`config.mk`:
```
export PLATFORM = ihp-sg13g2
export DESIGN_NAME = mod_counter_flat
export DESIGN_NICKNAME = d
export VERILOG_FILES = /design/src/rtl/mod_counter_if.sv /design/src/rtl/mod_counter.sv /design/src/flat_wrapper.sv
export SDC_FILE = /design/constraint.sdc
export NUM_CORES = 1
export LEC_CHECK = 0
export ABC_AREA = 1
export BUFFER_PORTS_ARGS = -buffer_cell sg13g2_buf_4
export CORE_AREA = 18 18 81 84
export DETAILED_ROUTE_END_ITERATION = 10
export DIE_AREA = 0 0 99 102
export PLACE_DENSITY = 0.56
export SYNTH_ARGS = -nofsm -noshare
export SYNTH_HDL_FRONTEND = slang
export SYNTH_SLANG_ARGS = --single-unit
```
`constraint.sdc`:
```
create_clock -name clk -period 1.6 [get_ports clk]
set_input_delay 0.16 -clock clk [delete_from_list [all_inputs] [get_ports clk]]
set_output_delay 0.16 -clock clk [all_outputs]
set_load 0.01 [all_outputs]
```
`src/rtl/mod_counter_if.sv`:
```
// mod_counter_if: control and status bundle for mod_counter.
//   master : drives load/enab/up_dn/sat_mode/cnt_in/max_val/clr_ovf, observes status
//   slave  : the counter; drives cnt_out/tc/ovf/zero
interface mod_counter_if #(
   parameter int unsigned WIDTH = 5
);
   logic             load;
   logic             enab;
   logic             up_dn;
   logic             sat_mode;
   logic [WIDTH-1:0] cnt_in;
   logic [WIDTH-1:0] max_val;
   logic             clr_ovf;
   logic [WIDTH-1:0] cnt_out;
   logic             tc;
   logic             ovf;
   logic             zero;

   modport master (
      output load, enab, up_dn, sat_mode, cnt_in, max_val, clr_ovf,
      input  cnt_out, tc, ovf, zero
   );

   modport slave (
      input  load, enab, up_dn, sat_mode, cnt_in, max_val, clr_ovf,
      output cnt_out, tc, ovf, zero
   );
endinterface

```
`src/rtl/mod_counter.sv`:
```
// mod_counter: up/down modulo counter over 0..max_val with wrap/saturate mode,
// one-cycle terminal-count pulse, sticky overflow flag and optional enable prescaler.
// Ports:
//   clk  - clock, rising edge
//   rst  - asynchronous active-high reset
//   bus  - mod_counter_if.slave (load, enab, up_dn, sat_mode, cnt_in, max_val,
//          clr_ovf in; cnt_out, tc, ovf registered out; zero combinational out)
// Build option: define COUNTER_PRESCALE_EN to step only once per PRESCALE enabled cycles.
module mod_counter #(
   parameter int unsigned WIDTH    = 5,
   parameter int unsigned PRESCALE = 4
) (
   input  logic          clk,
   input  logic          rst,
   mod_counter_if.slave  bus
);

   logic [WIDTH-1:0] cnt_q, cnt_d;
   logic             tc_q, tc_d;
   logic             ovf_q, ovf_d;
   logic             step_c;

`ifdef COUNTER_PRESCALE_EN
   localparam int unsigned PW = (PRESCALE > 1) ? $clog2(PRESCALE) : 1;

   logic [PW-1:0] pre_q, pre_d;
   logic          pre_term_c;

   // Prescaler counts enabled cycles; the step happens on its terminal value.
   assign pre_term_c = (pre_q == PW'(PRESCALE - 1));
   assign step_c     = bus.enab && pre_term_c;

   always_comb begin
      pre_d = pre_q;
      if (bus.load) begin
         pre_d = '0;
      end else if (bus.enab) begin
         pre_d = pre_term_c ? '0 : pre_q + PW'(1);
      end
   end

   always_ff @(posedge clk or posedge rst) begin
      if (rst) begin
         pre_q <= '0;
      end else begin
         pre_q <= pre_d;
      end
   end
`else
   logic unused_prescale;

   assign unused_prescale = ^32'(PRESCALE);
   assign step_c          = bus.enab;
`endif

   // Next count, terminal pulse and overflow flag.
   always_comb begin
      cnt_d = cnt_q;
      tc_d  = 1'b0;
      ovf_d = ovf_q & ~bus.clr_ovf;
      if (bus.load) begin
         cnt_d = (bus.cnt_in > bus.max_val) ? bus.max_val : bus.cnt_in;
      end else if (step_c) begin
         if (bus.up_dn) begin
            // A count above a lowered max_val is treated as the boundary.
            if (cnt_q < bus.max_val) begin
               cnt_d = cnt_q + WIDTH'(1);
            end else begin
               cnt_d = bus.sat_mode ? bus.max_val : '0;
               tc_d  = 1'b1;
               ovf_d = 1'b1;
            end
         end else begin
            if (cnt_q != '0) begin
               cnt_d = cnt_q - WIDTH'(1);
            end else begin
               cnt_d = bus.sat_mode ? '0 : bus.max_val;
               tc_d  = 1'b1;
               ovf_d = 1'b1;
            end
         end
      end
   end

   always_ff @(posedge clk or posedge rst) begin
      if (rst) begin
         cnt_q <= '0;
         tc_q  <= 1'b0;
         ovf_q <= 1'b0;
      end else begin
         cnt_q <= cnt_d;
         tc_q  <= tc_d;
         ovf_q <= ovf_d;
      end
   end

   assign bus.cnt_out = cnt_q;
   assign bus.tc      = tc_q;
   assign bus.ovf     = ovf_q;
   assign bus.zero    = (cnt_q == '0);

endmodule
```
`src/flat_wrapper.sv`:
```
// flat-port wrapper written by rule: the top's interface ports become plain ports
module mod_counter_flat 
#(
   parameter int unsigned WIDTH    = 5,
   parameter int unsigned PRESCALE = 4
)
  (clk, rst, bus_load, bus_enab, bus_up_dn, bus_sat_mode, bus_cnt_in, bus_max_val, bus_clr_ovf, bus_cnt_out, bus_tc, bus_ovf, bus_zero);
  mod_counter_if #(.WIDTH(WIDTH)) bus_i ();
  input  logic clk;
  input  logic rst;
  input wire logic [$bits(bus_i.load)-1:0] bus_load;
  input wire logic [$bits(bus_i.enab)-1:0] bus_enab;
  input wire logic [$bits(bus_i.up_dn)-1:0] bus_up_dn;
  input wire logic [$bits(bus_i.sat_mode)-1:0] bus_sat_mode;
  input wire logic [$bits(bus_i.cnt_in)-1:0] bus_cnt_in;
  input wire logic [$bits(bus_i.max_val)-1:0] bus_max_val;
  input wire logic [$bits(bus_i.clr_ovf)-1:0] bus_clr_ovf;
  output wire logic [$bits(bus_i.cnt_out)-1:0] bus_cnt_out;
  output wire logic [$bits(bus_i.tc)-1:0] bus_tc;
  output wire logic [$bits(bus_i.ovf)-1:0] bus_ovf;
  output wire logic [$bits(bus_i.zero)-1:0] bus_zero;
  assign bus_i.load = bus_load;
  assign bus_i.enab = bus_enab;
  assign bus_i.up_dn = bus_up_dn;
  assign bus_i.sat_mode = bus_sat_mode;
  assign bus_i.cnt_in = bus_cnt_in;
  assign bus_i.max_val = bus_max_val;
  assign bus_i.clr_ovf = bus_clr_ovf;
  assign bus_cnt_out = bus_i.cnt_out;
  assign bus_tc = bus_i.tc;
  assign bus_ovf = bus_i.ovf;
  assign bus_zero = bus_i.zero;
  mod_counter #(.WIDTH(WIDTH), .PRESCALE(PRESCALE)) u_core (.clk(clk), .rst(rst), .bus(bus_i));
endmodule
```
## After elaboration in Yosys (flattened, before gate mapping)

Cells that the tools add are included.
W data, S select, Z words.

| storage, ports and cells | value |
|---|---|
| output and inout port bits | 8 |
| logic and storage cells | 30 |
| flip-flop bits (word level) | 7 |
| input bits | 17 |

| cells by class | value |
|---|---|
| $lt $le $gt $ge | 2 |
| reduce and logical (&&, ||, !) cells | 3 |
| multiplexer cells | 18 |
| bitwise operators | 2 |
| add/sub/neg operators | 2 |

Operator list:

| kind | number |
|---|---|
| $mux W5 | 8 |
| $mux W1 | 10 |
| $add A5 B1 Y5 const B | 1 |
| $gt A5 B5 Y1 | 1 |
| $logic_not A5 Y1 | 1 |
| $lt A5 B5 Y1 | 1 |
| $reduce_bool A5 Y1 | 1 |
| $sub A5 B1 Y5 const B | 1 |
| $reduce_bool A2 Y1 | 1 |
| $and A1 B1 Y1 | 1 |
| $not A1 Y1 | 1 |

## Logic depth before layout (Yosys ltp)

Gate-level depths: netlist of run 1.

| logic depth | value |
|---|---|
| word-level depth | 6 |
| gate-level depth with buffers | 13 |
| mapped depth without buffers | 13 |

## Worst setup path after synthesis of run 1

No wires, ideal clock.

| timing | value |
|---|---|
| kind | flip-flop to flip-flop |
| start | register u_core.cnt_q[1], in the netlist u_core.bus.cnt_out[1] |
| end | register u_core.cnt_q[0], in the netlist u_core.bus.cnt_out[0] |
| slack | 0.526 ns |
| setup time | 0.118 ns |
| path buffers | 0 |
| data required time | 1.482 ns |
| data arrival time | 0.957 ns |
| cell stages (with the launch flop) | 10 |
| cell sequence | dfrbpq_1 nor2_2 nand3_1 nor2_2 nand2_2 o21ai_1 a21oi_1 a21oi_2 nand2_2 nand2_2 |

| on the way | value |
|---|---|
| longest elaborated chain between the ends | 5 |
| elaborated cells between the ends (all ways) | 7 |

RTL lines:

| element | RTL line | RTL |
|---|---|---|
| from (decl) | mod_counter.sv:18 | `logic [WIDTH-1:0] cnt_q, cnt_d;` |
| from (signal assigned) | mod_counter.sv:91 | `cnt_q <= cnt_d;` |
| $lt A5 B5 Y1 or $reduce_bool A5 Y1 (tied branches) | mod_counter.sv:66, mod_counter.sv:74 |  |
| $mux W5 (on tied branches) | mod_counter.sv:66, mod_counter.sv:74 |  |
| $mux W5 (*) | mod_counter.sv:64 | `if (bus.up_dn) begin` |
| $mux W5 (*) | mod_counter.sv:63 | `end else if (step_c) begin` |
| $mux W5 (*) | mod_counter.sv:61 | `if (bus.load) begin` |

Mark *: on every way between the ends. The rest lies on a longest branch, timed or not. The select of a mux whose other input is x is not followed.
A chain may end at the register's enable or synchronous reset.

## Worst setup path in the final report of run 1

Ends and elaborated chain as after synthesis.

==> metrics.csv, run 1 <==
stage,metric,value,unit
run_status,run_status,"complete, no violations",
synth,yosys.cell_types.count,17,
place,dpl_cell_area,1820,sq um
power_and_ir_drop,power.density_cell_area,326,nW/um^2
finish,drive_above_1_share,0.213,
place,port_buffers,24,
synth,synth_nets,163,
timing,setup-violations-final,0,
route,number_of_iterations_in_the_first_detailed_routing_pass,4,
setup_path,crit_buf_inv,0,
setup_path,ff2ff_setup_slack,370,ps
timing,finalClockSkew,2.23,ps
floorplan,initial_core_util,0.367,
finish,number_of_antenna_diodes,0,
synth,yosysSeqAreaShare,0.233,
power_and_ir_drop,max_vdd_drop,822,uV
setup_path,worst-path-max-fanout,7,
route,drt.antenna.violating_nets,0,
global_route,global_route_hottest_layer,Metal2,
global_route,grt_use_metal3,0.0728,
clock_tree,h-tree-depth,1,
synth,synth.cell_area,1470,sq um
global_route,gr-usage-metal4,0.00235,
timing,final.period_utilization,0.768,
floorplan,tap-cell-count,0,
timing,timing.final.max_slew_violations,0,
timing,timing.final.hold_violations,0,
route,drc,0,
route,avgRoutedWirePerCell,20.8,microns
global_route,grt_pass1_wl,5950,microns
clock_tree,root_buffer,sg13g2_buf_2,
setup_path,startpoint_type,flip-flop,
synth,syn-instance-count,146,
timing,timing.fmax,0.814,GHz
global_route,remaining_global_route_overflow,0,
clock_tree,clk_transition_reported_paths,50,ps
timing,final.min_clock_period,1230,ps
floorplan,die-area,10100,sq um
clock_tree,clock-sinks,7,
setup_path,worst_path_most_repeated_cell,sg13g2_nand2_2,
setup_path,slowest_stage,sg13g2_dfrbpq_1,
global_route,maximum_number_of_pins_on_one_net_before_global_route_repair,9,
run,max-cap-violations,0,
setup_path,timing.critical_path.required,1630,ps
timing,pins_over_their_fanout_limit,0,
clock_tree,post-cts-setup-buffer-count,0,
floorplan,die_y,102,microns
timing,slew-limit-headroom,0.899,
route,drt_iter0_drc,127,
synth,synth-main-ff-cell,sg13g2_dfrbpq_1,
finish,num-nets-final,192,
global_route,first_global_vias,960,
clock_tree,cts.repair.resized,0,
route,detail_route.vias_per_cell,5.37,
place,dp.final_hpwl,3120,microns
global_route,grt_util_metal2,0.146,
clock_tree,cts.hold.buffers_added,0,
setup_path,cp_data_arrival_time,1260,ps
finish,nFillCells,276,
timing,setup_tns_final,0,ps
clock_tree,tritoncts.num_buffers,3,
clock_tree,tritoncts,built,
route,routed-via-count,934,
synth,synth_warnings,1,
synth,synth_area_per_cell,10.1,sq um
timing,transition_time_of_the_tightest_slew_check_pin,254,ps
setup_path,critPathTopFamily,simple AND/OR/NAND/NOR gates,
power_and_ir_drop,leakage,0.141,uW
timing,setup_repair_after_global_routing_missed_its_margin,false,
floorplan,die_width,99,microns
setup_path,critical_path.max_stage_delay,240,ps
setup_path,timing.critical_path.to_type,flip-flop,
clock_tree,clockBufferDepth,2,
clock_tree,worst_skew_pair.late_latency,150,ps
setup_path,worstPathCellList,nor2_2 -> nand3_1 -> nor2_2 -> nand2_2 -> o21ai_1 -> a21oi_1 -> a21oi_2 -> nand2_2 -> nand2_2,
synth,synth-seq-cells,7,
finish,layout-area-overhead-vs-synth,25.9,%
finish,finalInstanceArea,1850,sq um
place,gpl.final_weighted_congestion,0.520,
route,drt-total-wl,3610,microns
floorplan,row_count,17,
setup_path,path_class,reg2reg,
floorplan,core,4010,sq um
floorplan,ioPinCount,25,
global_route,antenna_found_initial,0,
global_route,grt.total_usage,0.0533,
hold_path,min-delay-path-class,in2reg,
## state kept, by name, indices dropped and copies added (netlist names)
signal              flops
u_core.bus.cnt_out      5
u_core.bus.ovf          1
u_core.bus.tc           1
## final cells by class
cell class	count	area (sq um)	share of cell area
Multi-Input combinational cell	117	1010	0.545
Inverter	22	120	0.0646
Timing Repair Buffer	24	348	0.188
Sequential cell	7	343	0.185
Clock buffer	3	27.2	0.0147
Clock inverter	1	5.44	0.00294
## cell usage after synthesis (all sizes together), types with 3 or more instances
cell type / instances / area, sq um
nand2: 47 / 367
inv: 22 / 120
nor2: 20 / 152
nand3: 13 / 118
a21oi: 12 / 114
dfrbpq: 7 / 343
o21ai: 7 / 63.5
nor2b: 4 / 36.3
a22oi: 3 / 32.5
nand2b: 3 / 27.2
xnor2: 3 / 43.5
## final timing paths
kind                                                        start                                end  depth (start not counted)
worst max register to register  u_core.bus.cnt_out[1]$_DFFE_PP0P_  u_core.bus.cnt_out[0]$_DFFE_PP0P_                          9
worst min register to register           u_core.bus.ovf$_DFF_PP0_           u_core.bus.ovf$_DFF_PP0_                          2
min in group asynchronous                                     rst           u_core.bus.ovf$_DFF_PP0_                          2
max in group asynchronous                                     rst            u_core.bus.tc$_DFF_PP0_                          2
worst min-delay path                                  bus_clr_ovf           u_core.bus.ovf$_DFF_PP0_                          3
worst max-delay path            u_core.bus.cnt_out[1]$_DFFE_PP0P_  u_core.bus.cnt_out[0]$_DFFE_PP0P_                          9
## stage by stage
step	total power, uW	std cells	hold WS (ps)	util	setup slack (ps)
global route	647	174	197	0.462	202
floorplan	429	146	285	-	526
global placement	530	170	280	0.454	363
detailed placement	529	170	289	0.454	379
CTS	610	174	201	0.462	363
finish	604	174	205	0.462	371
## power by group
| part | internal [uW] | switching [uW] |
|---|---|---|
| clock network | 38.9 | 40.3 |
| logic | 108 | 128 |
| registers | 266 | 23.0 |
| total | 412 | 192 |
## cells by family after synthesis
| logic type | after synthesis | synth area share |
|---|---|---|
| buf+inv | 22 | 0.0814 |
| xor+xnor | 4 | 0.0395 |
| simple gates | 91 | 0.503 |
| compound gates | 22 | 0.143 |
| flops | 7 | 0.233 |
## cell usage in the layout, fill, tap and decap left out, drive strengths merged
master,n
xnor2,3
nand2,47
nand2b,3
buf,27
nor3,2
nand3,13
a22oi,3
nand4,2
inv,23
a21oi,12
dfrbpq,7
nor2,20
nor2b,4
xor2,1
o21ai,7
## metal layers
| layer | wire [microns] | part of all wire |
|---|---|---|
| Metal2 | 2080 | 0.58 |
| Metal3 | 1450 | 0.40 |
| Metal4 | 76 | 0.021 |
| Metal5 | 4 | 0.0011 |
## worst register-to-register path, stage delays in order (launching register included)
cell and delay, ps:
sg13g2_dfrbpq_1 240, sg13g2_nor2_2 120, sg13g2_nand3_1 160, sg13g2_nor2_2 150, sg13g2_nand2_2 100, sg13g2_o21ai_1 100, sg13g2_a21oi_1 60, sg13g2_a21oi_2 90
sg13g2_nand2_2 50, sg13g2_nand2_2 30
(Power assumes the default switching activity.)
==> run 2, diff against run 1 <==
==> constraint.sdc (replaced) <==
create_clock -name clk -period 1.2 [get_ports clk]
set_input_delay 0.12 -clock clk [delete_from_list [all_inputs] [get_ports clk]]
set_output_delay 0.12 -clock clk [all_outputs]
set_load 0.01 [all_outputs]
==> run 2 against run 1 <==
  * First-iteration DRC count decreased by 20%
  * Clock power increased by 31%
  * Sequential share of layout area decreased by 0.68 points
  * Critical path type unchanged
  * Routed wire length increased by 3.7%
  * Critical path depth unchanged
  * Total power increased by 38%
  * Global-route usage increased by 0.10 points
  * Via count increased by 7.5%
  * Clock skew decreased by 0.64 ps
==> metrics.csv, run 2 (synthesis results as in run 1) <==
stage,metric,value,unit,change
floorplan,die_y,102,microns,unchanged
finish,number_of_antenna_diodes,0,,unchanged
clock_tree,worst_skew_pair.late_latency,150,ps,about the same
route,drc,0,,unchanged
clock_tree,cts.hold.buffers_added,0,,unchanged
run_status,run_status,"complete, no violations",,
timing,final.min_clock_period,1090,ps,-134 ps
hold_path,min-delay-path-class,in2reg,,
setup_path,worst-path-max-fanout,6,,-1
floorplan,row_count,17,,unchanged
finish,layout-area-overhead-vs-synth,32.8,%,
floorplan,initial_core_util,0.367,,unchanged
power_and_ir_drop,max_vdd_drop,2010,uV,+140%
timing,setup-violations-final,0,,unchanged
global_route,grt_pass1_wl,6110,microns,+2.7%
floorplan,ioPinCount,25,,unchanged
setup_path,path_class,reg2reg,,
clock_tree,clock-sinks,7,,unchanged
timing,pins_over_their_fanout_limit,0,,unchanged
timing,transition_time_of_the_tightest_slew_check_pin,196,ps,-58.6 ps
global_route,antenna_found_initial,0,,unchanged
setup_path,reg2reg_depth,9,,unchanged
finish,drive_above_1_share,0.219,,+0.00661
global_route,first_global_vias,1009,,+5.1%
hold_path,hold-path-endpoint,u_core.bus.ovf$_DFF_PP0_,,
timing,slew-limit-headroom,0.922,,+0.0234
timing,timing.final.max_slew_violations,0,,unchanged
timing,timing.fmax,0.913,GHz,+12%
route,routed-via-count,1004,,+7.5%
setup_path,timing.rr.start,u_core.bus.cnt_out[1]$_DFFE_PP0P_,,
setup_path,ff2ff_setup_slack,110,ps,-270 ps
route,drt-total-wl,3750,microns,+3.7%
timing,final.period_utilization,0.912,,+0.144
clock_tree,tritoncts,built,,
hold_path,min_from,bus_clr_ovf,,
timing,setup_tns_final,0,ps,unchanged
global_route,remaining_global_route_overflow,0,,unchanged
finish,finalInstanceArea,1950,sq um,+5.5%
run,max-cap-violations,0,,unchanged
timing,timing.final.hold_violations,0,,unchanged
floorplan,core,4010,sq um,unchanged
floorplan,tap-cell-count,0,,unchanged
place,dpl_cell_area,1860,sq um,+2.0%
timing,finalClockSkew,1.59,ps,-0.642 ps
finish,largest_reg_flops,5,,unchanged
place,dp.final_hpwl,3180,microns,+1.9%
clock_tree,tritoncts.num_buffers,3,,unchanged
power_and_ir_drop,leakage,0.136,uW,-3.3%
global_route,maximum_number_of_pins_on_one_net_before_global_route_repair,9,,unchanged
clock_tree,h-tree-depth,1,,unchanged
route,number_of_iterations_in_the_first_detailed_routing_pass,4,,unchanged
hold_path,timing.hold.worst_path_depth,3,,unchanged
setup_path,r2r-end,u_core.bus.cnt_out[0]$_DFFE_PP0P_,,
route,drt_iter0_drc,101,,-20%
power_and_ir_drop,power.density_cell_area,428,nW/um^2,+31%
finish,layout_common_cells,"sg13g2_nand2_1, sg13g2_buf_4, sg13g2_inv_1",,
finish,num-nets-final,205,,+6.8%
route,drt.antenna.violating_nets,0,,unchanged
finish,layout_commonest_cell,sg13g2_nand2_1,,
floorplan,die-area,10100,sq um,unchanged
floorplan,die_width,99,microns,unchanged
timing,setup_repair_after_global_routing_missed_its_margin,true,,
setup_path,timing.critical_path.required,1230,ps,-400 ps
global_route,grt.total_usage,0.0543,,+0.00104
clock_tree,clockBufferDepth,2,,unchanged
route,detail_route.vias_per_cell,5.37,,about the same
place,port_buffers,24,,unchanged
clock_tree,clk_transition_reported_paths,50,ps,about the same
place,gpl.final_weighted_congestion,0.507,,-2.6%
setup_path,startpoint_type,flip-flop,,
route,avgRoutedWirePerCell,20.0,microns,-3.5%
clock_tree,root_buffer,sg13g2_buf_2,,
setup_path,cp_data_arrival_time,1130,ps,-130 ps
setup_path,timing.critical_path.to_type,flip-flop,,
==> run 2: cell types whose count changed in the layout (fill, tap and decap cells not counted), sizes merged <==
cell	delta
buf	+13
==> run 2: worst max-delay path by stage <==
stage                                 startpoint                                 to  cells past startpoint
2_1_floorplan  u_core.bus.cnt_out[1]$_DFFE_PP0P_  u_core.bus.cnt_out[0]$_DFFE_PP0P_                      9
3_3_place_gp   u_core.bus.cnt_out[1]$_DFFE_PP0P_  u_core.bus.cnt_out[0]$_DFFE_PP0P_                      9
3_5_place_dp   u_core.bus.cnt_out[1]$_DFFE_PP0P_  u_core.bus.cnt_out[0]$_DFFE_PP0P_                      9
4_1_cts        u_core.bus.cnt_out[1]$_DFFE_PP0P_  u_core.bus.cnt_out[0]$_DFFE_PP0P_                      9
5_1_grt        u_core.bus.cnt_out[1]$_DFFE_PP0P_  u_core.bus.cnt_out[1]$_DFFE_PP0P_                      9
6_report       u_core.bus.cnt_out[1]$_DFFE_PP0P_  u_core.bus.cnt_out[0]$_DFFE_PP0P_                      9
==> run 2: layout make-up <==
class,instances,area (sq um)
multi-input combinational,117,1010
timing repair buffer,37,443
clock inverter,1,5.44
clock buffer,3,27.2
sequential,7,348
inverter,22,122
fill,264,2060
==> run 2: power breakdown <==
group          internal, uW  switching [uW]  total (uW)
logic                   162             188         350
registers               359            23.7         382
clock network          51.8            51.8         104
total                   572             263         836
==> run 2: layer usage <==
| layer | part of all wire | wire length, microns | global-route usage | vias up |
|---|---|---|---|---|
| Metal2 | 0.56 | 2100 | 0.147 | 431 |
| Metal5 | 0 | 0 | 0 | - |
| Metal4 | 0.031 | 115 | 0 | 0 |
| Metal1 | - | - | - | 553 |
| Metal3 | 0.41 | 1530 | 0.0777 | 20 |
==> run 2: worst max-delay path, cell delays in order (launching register included) <==
cell and delay (ps):
sg13g2_dfrbpq_2 210, sg13g2_nor2_2 80, sg13g2_nand3_1 140, sg13g2_nor2_2 130
sg13g2_nand2_2 100, sg13g2_o21ai_1 100, sg13g2_a21oi_1 60, sg13g2_a21oi_2 90
sg13g2_nand2_2 50, sg13g2_nand2_2 30
==> run 2: repair_timing <==
action                     in CTS  in global routing
pin swaps                       2                  6
setup endpoints to repair       4                  7
setup buffers                   2                  6
gates resized for setup         0                  4
==> run 2: stage by stage <==
stage / power [uW] / setup WS (ps) / util / hold WS (ps) / instances
2_1_floorplan: 572 / 126 / - / 245 / 146
3_3_place_gp: 717 / -38.6 / 0.463 / 280 / 175
3_5_place_dp: 716 / -26.7 / 0.463 / 295 / 175
4_1_cts: 824 / 4.14 / 0.475 / 176 / 181
5_1_grt: 898 / -12.9 / 0.487 / 184 / 187
6_report: 836 / 105 / 0.487 / 179 / 187
==> run 3, diff against run 2 <==
--- a/config.mk
+++ b/config.mk
@@ -5,12 +5,12 @@
 export SDC_FILE = /design/constraint.sdc
 export NUM_CORES = 1
 export LEC_CHECK = 0
-export ABC_AREA = 1
 export BUFFER_PORTS_ARGS = -buffer_cell sg13g2_buf_4
-export CORE_AREA = 18 18 81 84
+export CORE_UTILIZATION = 43
 export DETAILED_ROUTE_END_ITERATION = 10
-export DIE_AREA = 0 0 99 102
-export PLACE_DENSITY = 0.56
+export MAX_ROUTING_LAYER = Metal4
+export PLACE_DENSITY = 0.62
+export SKIP_LAST_GASP = 1
 export SYNTH_ARGS = -nofsm -noshare
 export SYNTH_HDL_FRONTEND = slang
 export SYNTH_SLANG_ARGS = --single-unit
==> run 3 against run 2 <==
  * The flow now finishes with violations (setup timing)
  * Final cell count down 1.6%
  * First-iteration DRC count is 37% lower
  * Combinational power increased by 22%
  * Flip-flop and latch count unchanged
  * Total power grew 9.4%
  * Synthesized cell count down 6.8%
  * Via count up 8.5%
  * Register-to-register slack worse by 160 ps
  * Sequential share of layout area down 1.7 points
==> metrics.csv, run 3 <==
stage,metric,value,unit,change
place,placed_cells_incl_taps,175,,unchanged
clock_tree,h-tree-depth,1,,unchanged
route,wl_metal4,95,microns,-17%
finish,largest_reg_flops,5,,unchanged
timing,slew-limit-headroom,0.918,,-0.00371
route,routedLengthmetal2,2230,microns,+6.1%
timing,final.period_utilization,1.05,,+0.135
finish,drive_above_1_share,0.283,,+0.0634
setup_path,worst-path-max-fanout,6,,unchanged
setup_path,timing.critical_path.required,1240,ps,about the same
synth,synth_warnings,1,,unchanged
timing,timing.final.max_slew_violations,0,,unchanged
timing,final.min_clock_period,1260,ps,+162 ps
route,number_of_iterations_in_the_first_detailed_routing_pass,4,,unchanged
synth,synth-seq-cells,7,,unchanged
route,routed-via-count,1089,,+8.5%
clock_tree,tritoncts.num_buffers,3,,unchanged
route,drc,0,,unchanged
timing,setup-violations-final,3,,+3
floorplan,ioPinCount,25,,unchanged
run,max-cap-violations,0,,unchanged
setup_path,worst_path_most_repeated_cell,sg13g2_a221oi_1,,
floorplan,die_y,98.6,microns,-3.3%
setup_path,worstPathCellList,buf_1 -> a221oi_1 -> a221oi_1 -> buf_2 -> buf_1 -> nor2_2 -> mux2_1 -> a221oi_1 -> o21ai_1,,
floorplan,initial_core_util,0.455,,+0.0876
synth,yosys.cell_types.count,30,,+13
finish,layout_common_cells,"sg13g2_buf_4, sg13g2_o21ai_1, sg13g2_buf_1",,
finish,final_cells,184,,-1.6%
synth,syn-instance-count,136,,-6.8%
route,avgRoutedWirePerCell,22.6,microns,+13%
global_route,maximum_number_of_pins_on_one_net_before_global_route_repair,9,,unchanged
synth,netlist_top_cells_area,"sg13g2_dfrbpq_1, sg13g2_o21ai_1, sg13g2_buf_8, sg13g2_a21oi_1, sg13g2_a221oi_1",,
floorplan,die_width,98.6,microns,-0.36%
synth,synth_largest_type_area_fraction,0.197,,-0.0362
synth,largest_family_of_logic_cells_by_synthesized_area,simple AND/OR/NAND/NOR gates,,
synth,synth_common_cells,"sg13g2_o21ai_1, sg13g2_a21oi_1, sg13g2_nor2_1",,
global_route,grt.total_usage,0.0855,,+0.0311
timing,finalClockSkew,8.35,ps,+6.76 ps
setup_path,timing.critical_path.to_type,flip-flop,,
floorplan,core,3830,sq um,-4.4%
setup_path,critPathTopFamily,compound AO/OA/AOI/OAI gates,,
clock_tree,cts.hold.buffers_added,0,,unchanged
synth,library_cell_occupying_the_most_area_in_the_post_synthesis_netlist,sg13g2_dfrbpq_1,,
clock_tree,clock-sinks,7,,unchanged
synth,synth.cell_area,1740,sq um,+18%
timing,timing.fmax,0.796,GHz,-13%
global_route,first_global_vias,1078,,+6.8%
timing,setup_slack,-56.2,ps,-162 ps
synth,synth_compound_area_frac,0.271,,+0.128
clock_tree,clk_transition_reported_paths,50,ps,about the same
place,port_buffers,24,,unchanged
power_and_ir_drop,leakage,0.114,uW,-16%
synth,synth_nets,153,,-6.1%
finish,num-nets-final,202,,-1.5%
timing,setup_tns_final,-123,ps,-123 ps
timing,timing.final.hold_violations,0,,unchanged
clock_tree,tritoncts,built,,
place,dpl_cell_area,2060,sq um,+11%
place,gpl.final_weighted_congestion,0.581,,+15%
synth,post-synth-top-count-cell,sg13g2_o21ai_1,,
synth,synth_area_per_cell,12.8,sq um,+27%
route,detail_route.vias_per_cell,5.92,,+10%
setup_path,path_class,reg2reg,,
route,drt-total-wl,4160,microns,+11%
setup_path,slowest_stage,sg13g2_dfrbpq_2,,
power_and_ir_drop,power.density_cell_area,422,nW/um^2,-1.4%
timing,pins_over_their_fanout_limit,0,,unchanged
place,dp.final_hpwl,3410,microns,+7.1%
finish,number_of_antenna_diodes,0,,unchanged
floorplan,die-area,9730,sq um,-3.6%
finish,layout-area-overhead-vs-synth,24.5,%,
global_route,antenna_found_initial,0,,unchanged
synth,synth_simple_gate_area_frac,0.273,,-0.230
synth,synth_mux_area_frac,0.0635,,+0.0635
setup_path,cp_data_arrival_time,1300,ps,+170 ps
finish,layout_commonest_cell,sg13g2_buf_4,,
clock_tree,clockBufferDepth,2,,unchanged
floorplan,row_count,16,,-1
setup_path,startpoint_type,flip-flop,,
global_route,grt_pass1_wl,6470,microns,+5.8%
floorplan,tap-cell-count,0,,unchanged
route,metal3WireLength,1830,microns,+20%
synth,synth-main-ff-cell,sg13g2_dfrbpq_1,,
setup_path,critical_path.max_stage_delay,210,ps,about the same
synth,yosysSeqAreaShare,0.197,,-0.0362
clock_tree,worst_skew_pair.late_latency,160,ps,about the same
finish,finalInstanceArea,2170,sq um,+11%
hold_path,min-delay-path-class,in2reg,,
clock_tree,root_buffer,sg13g2_buf_2,,
power_and_ir_drop,max_vdd_drop,3690,uV,+83%
run_status,run_status,"finished, violations left",,
route,drt_iter0_drc,64,,-37%
synth,yosys.area_share.xor_xnor,0.0250,,-0.0145
global_route,remaining_global_route_overflow,0,,unchanged
route,drt.antenna.violating_nets,0,,unchanged
setup_path,crit_buf_inv,3,,+3
timing,transition_time_of_the_tightest_slew_check_pin,205,ps,+9.30 ps
timing,setup_repair_after_global_routing_missed_its_margin,true,,
power_and_ir_drop,p_total,915,uW,+9.4%
run_status,violations,setup timing,,
==> run 3: cell type report <==
cell class | count | area [sq um]
fillers | 240 | 1660
multi-input cells | 109 | 1130
repair buffers | 51 | 562
flip-flops and latches | 7 | 350
inverters | 13 | 88.9
clock buffers | 3 | 27.2
clock inverters | 1 | 5.44
==> run 3: cells by family (layout without fill, tap and decap cells) <==
| group | Yosys count | after routing |
|---|---|---|
| and+or+nand+nor | 54 | 54 |
| muxes | 6 | 6 |
| xor gates and xnor gates | 3 | 3 |
| buffers and inverters | 20 | 68 |
| AOI/OAI and AO/OA | 46 | 46 |
| DFF | 7 | 7 |
==> run 3: path summary, 6_finish.rpt <==
check | startpoint | to | slack [ps] | depth (start not counted)
min in group asynchronous | rst | u_core.bus.cnt_out[3]$_DFFE_PP0P_ | 320 | 2
max in group asynchronous | rst | u_core.bus.ovf$_DFF_PP0_ | 850 | 2
max reg2reg | u_core.bus.cnt_out[1]$_DFFE_PP0P_ | u_core.bus.cnt_out[1]$_DFFE_PP0P_ | -60 | 9
max | u_core.bus.cnt_out[1]$_DFFE_PP0P_ | u_core.bus.cnt_out[1]$_DFFE_PP0P_ | -60 | 9
min | bus_clr_ovf | u_core.bus.ovf$_DFF_PP0_ | 170 | 3
min reg2reg | u_core.bus.ovf$_DFF_PP0_ | u_core.bus.ovf$_DFF_PP0_ | 300 | 2
==> run 3: routing by layer <==
metal	GRT usage	up-vias	part of all wire
Metal2	0.157	493	0.54
Metal4	0	0	0.023
Metal5	-	-	0
Metal3	0.0963	21	0.44
Metal1	-	575	-
==> run 3: metrics by stage <==
stage | utilization | hold WS [ps] | setup slack, ps
6_report | 0.566 | 174 | -56.2
2_1_floorplan | - | 249 | -60.8
5_1_grt | 0.566 | 170 | -134
3_3_place_gp | 0.536 | 288 | -66.0
3_5_place_dp | 0.536 | 295 | -92.7
4_1_cts | 0.553 | 169 | -33.0
==> run 3: power breakdown <==
group          internal (uW)  switching, uW
registers                357           20.7
logic                    218            210
clock network           51.9           56.4
==> run 3: timing repair <==
action                     4_1_cts  5_1_grt
gates resized for setup          0       12
pin swaps                        4       15
setup endpoints to repair        1        7
setup buffers                    4        3
cloned                           0        0
==> run 3: tightest hold or removal path: stages <==
cell             delay, ps
sg13g2_buf_4            60
sg13g2_nand2b_1         60
sg13g2_nand2b_1         40
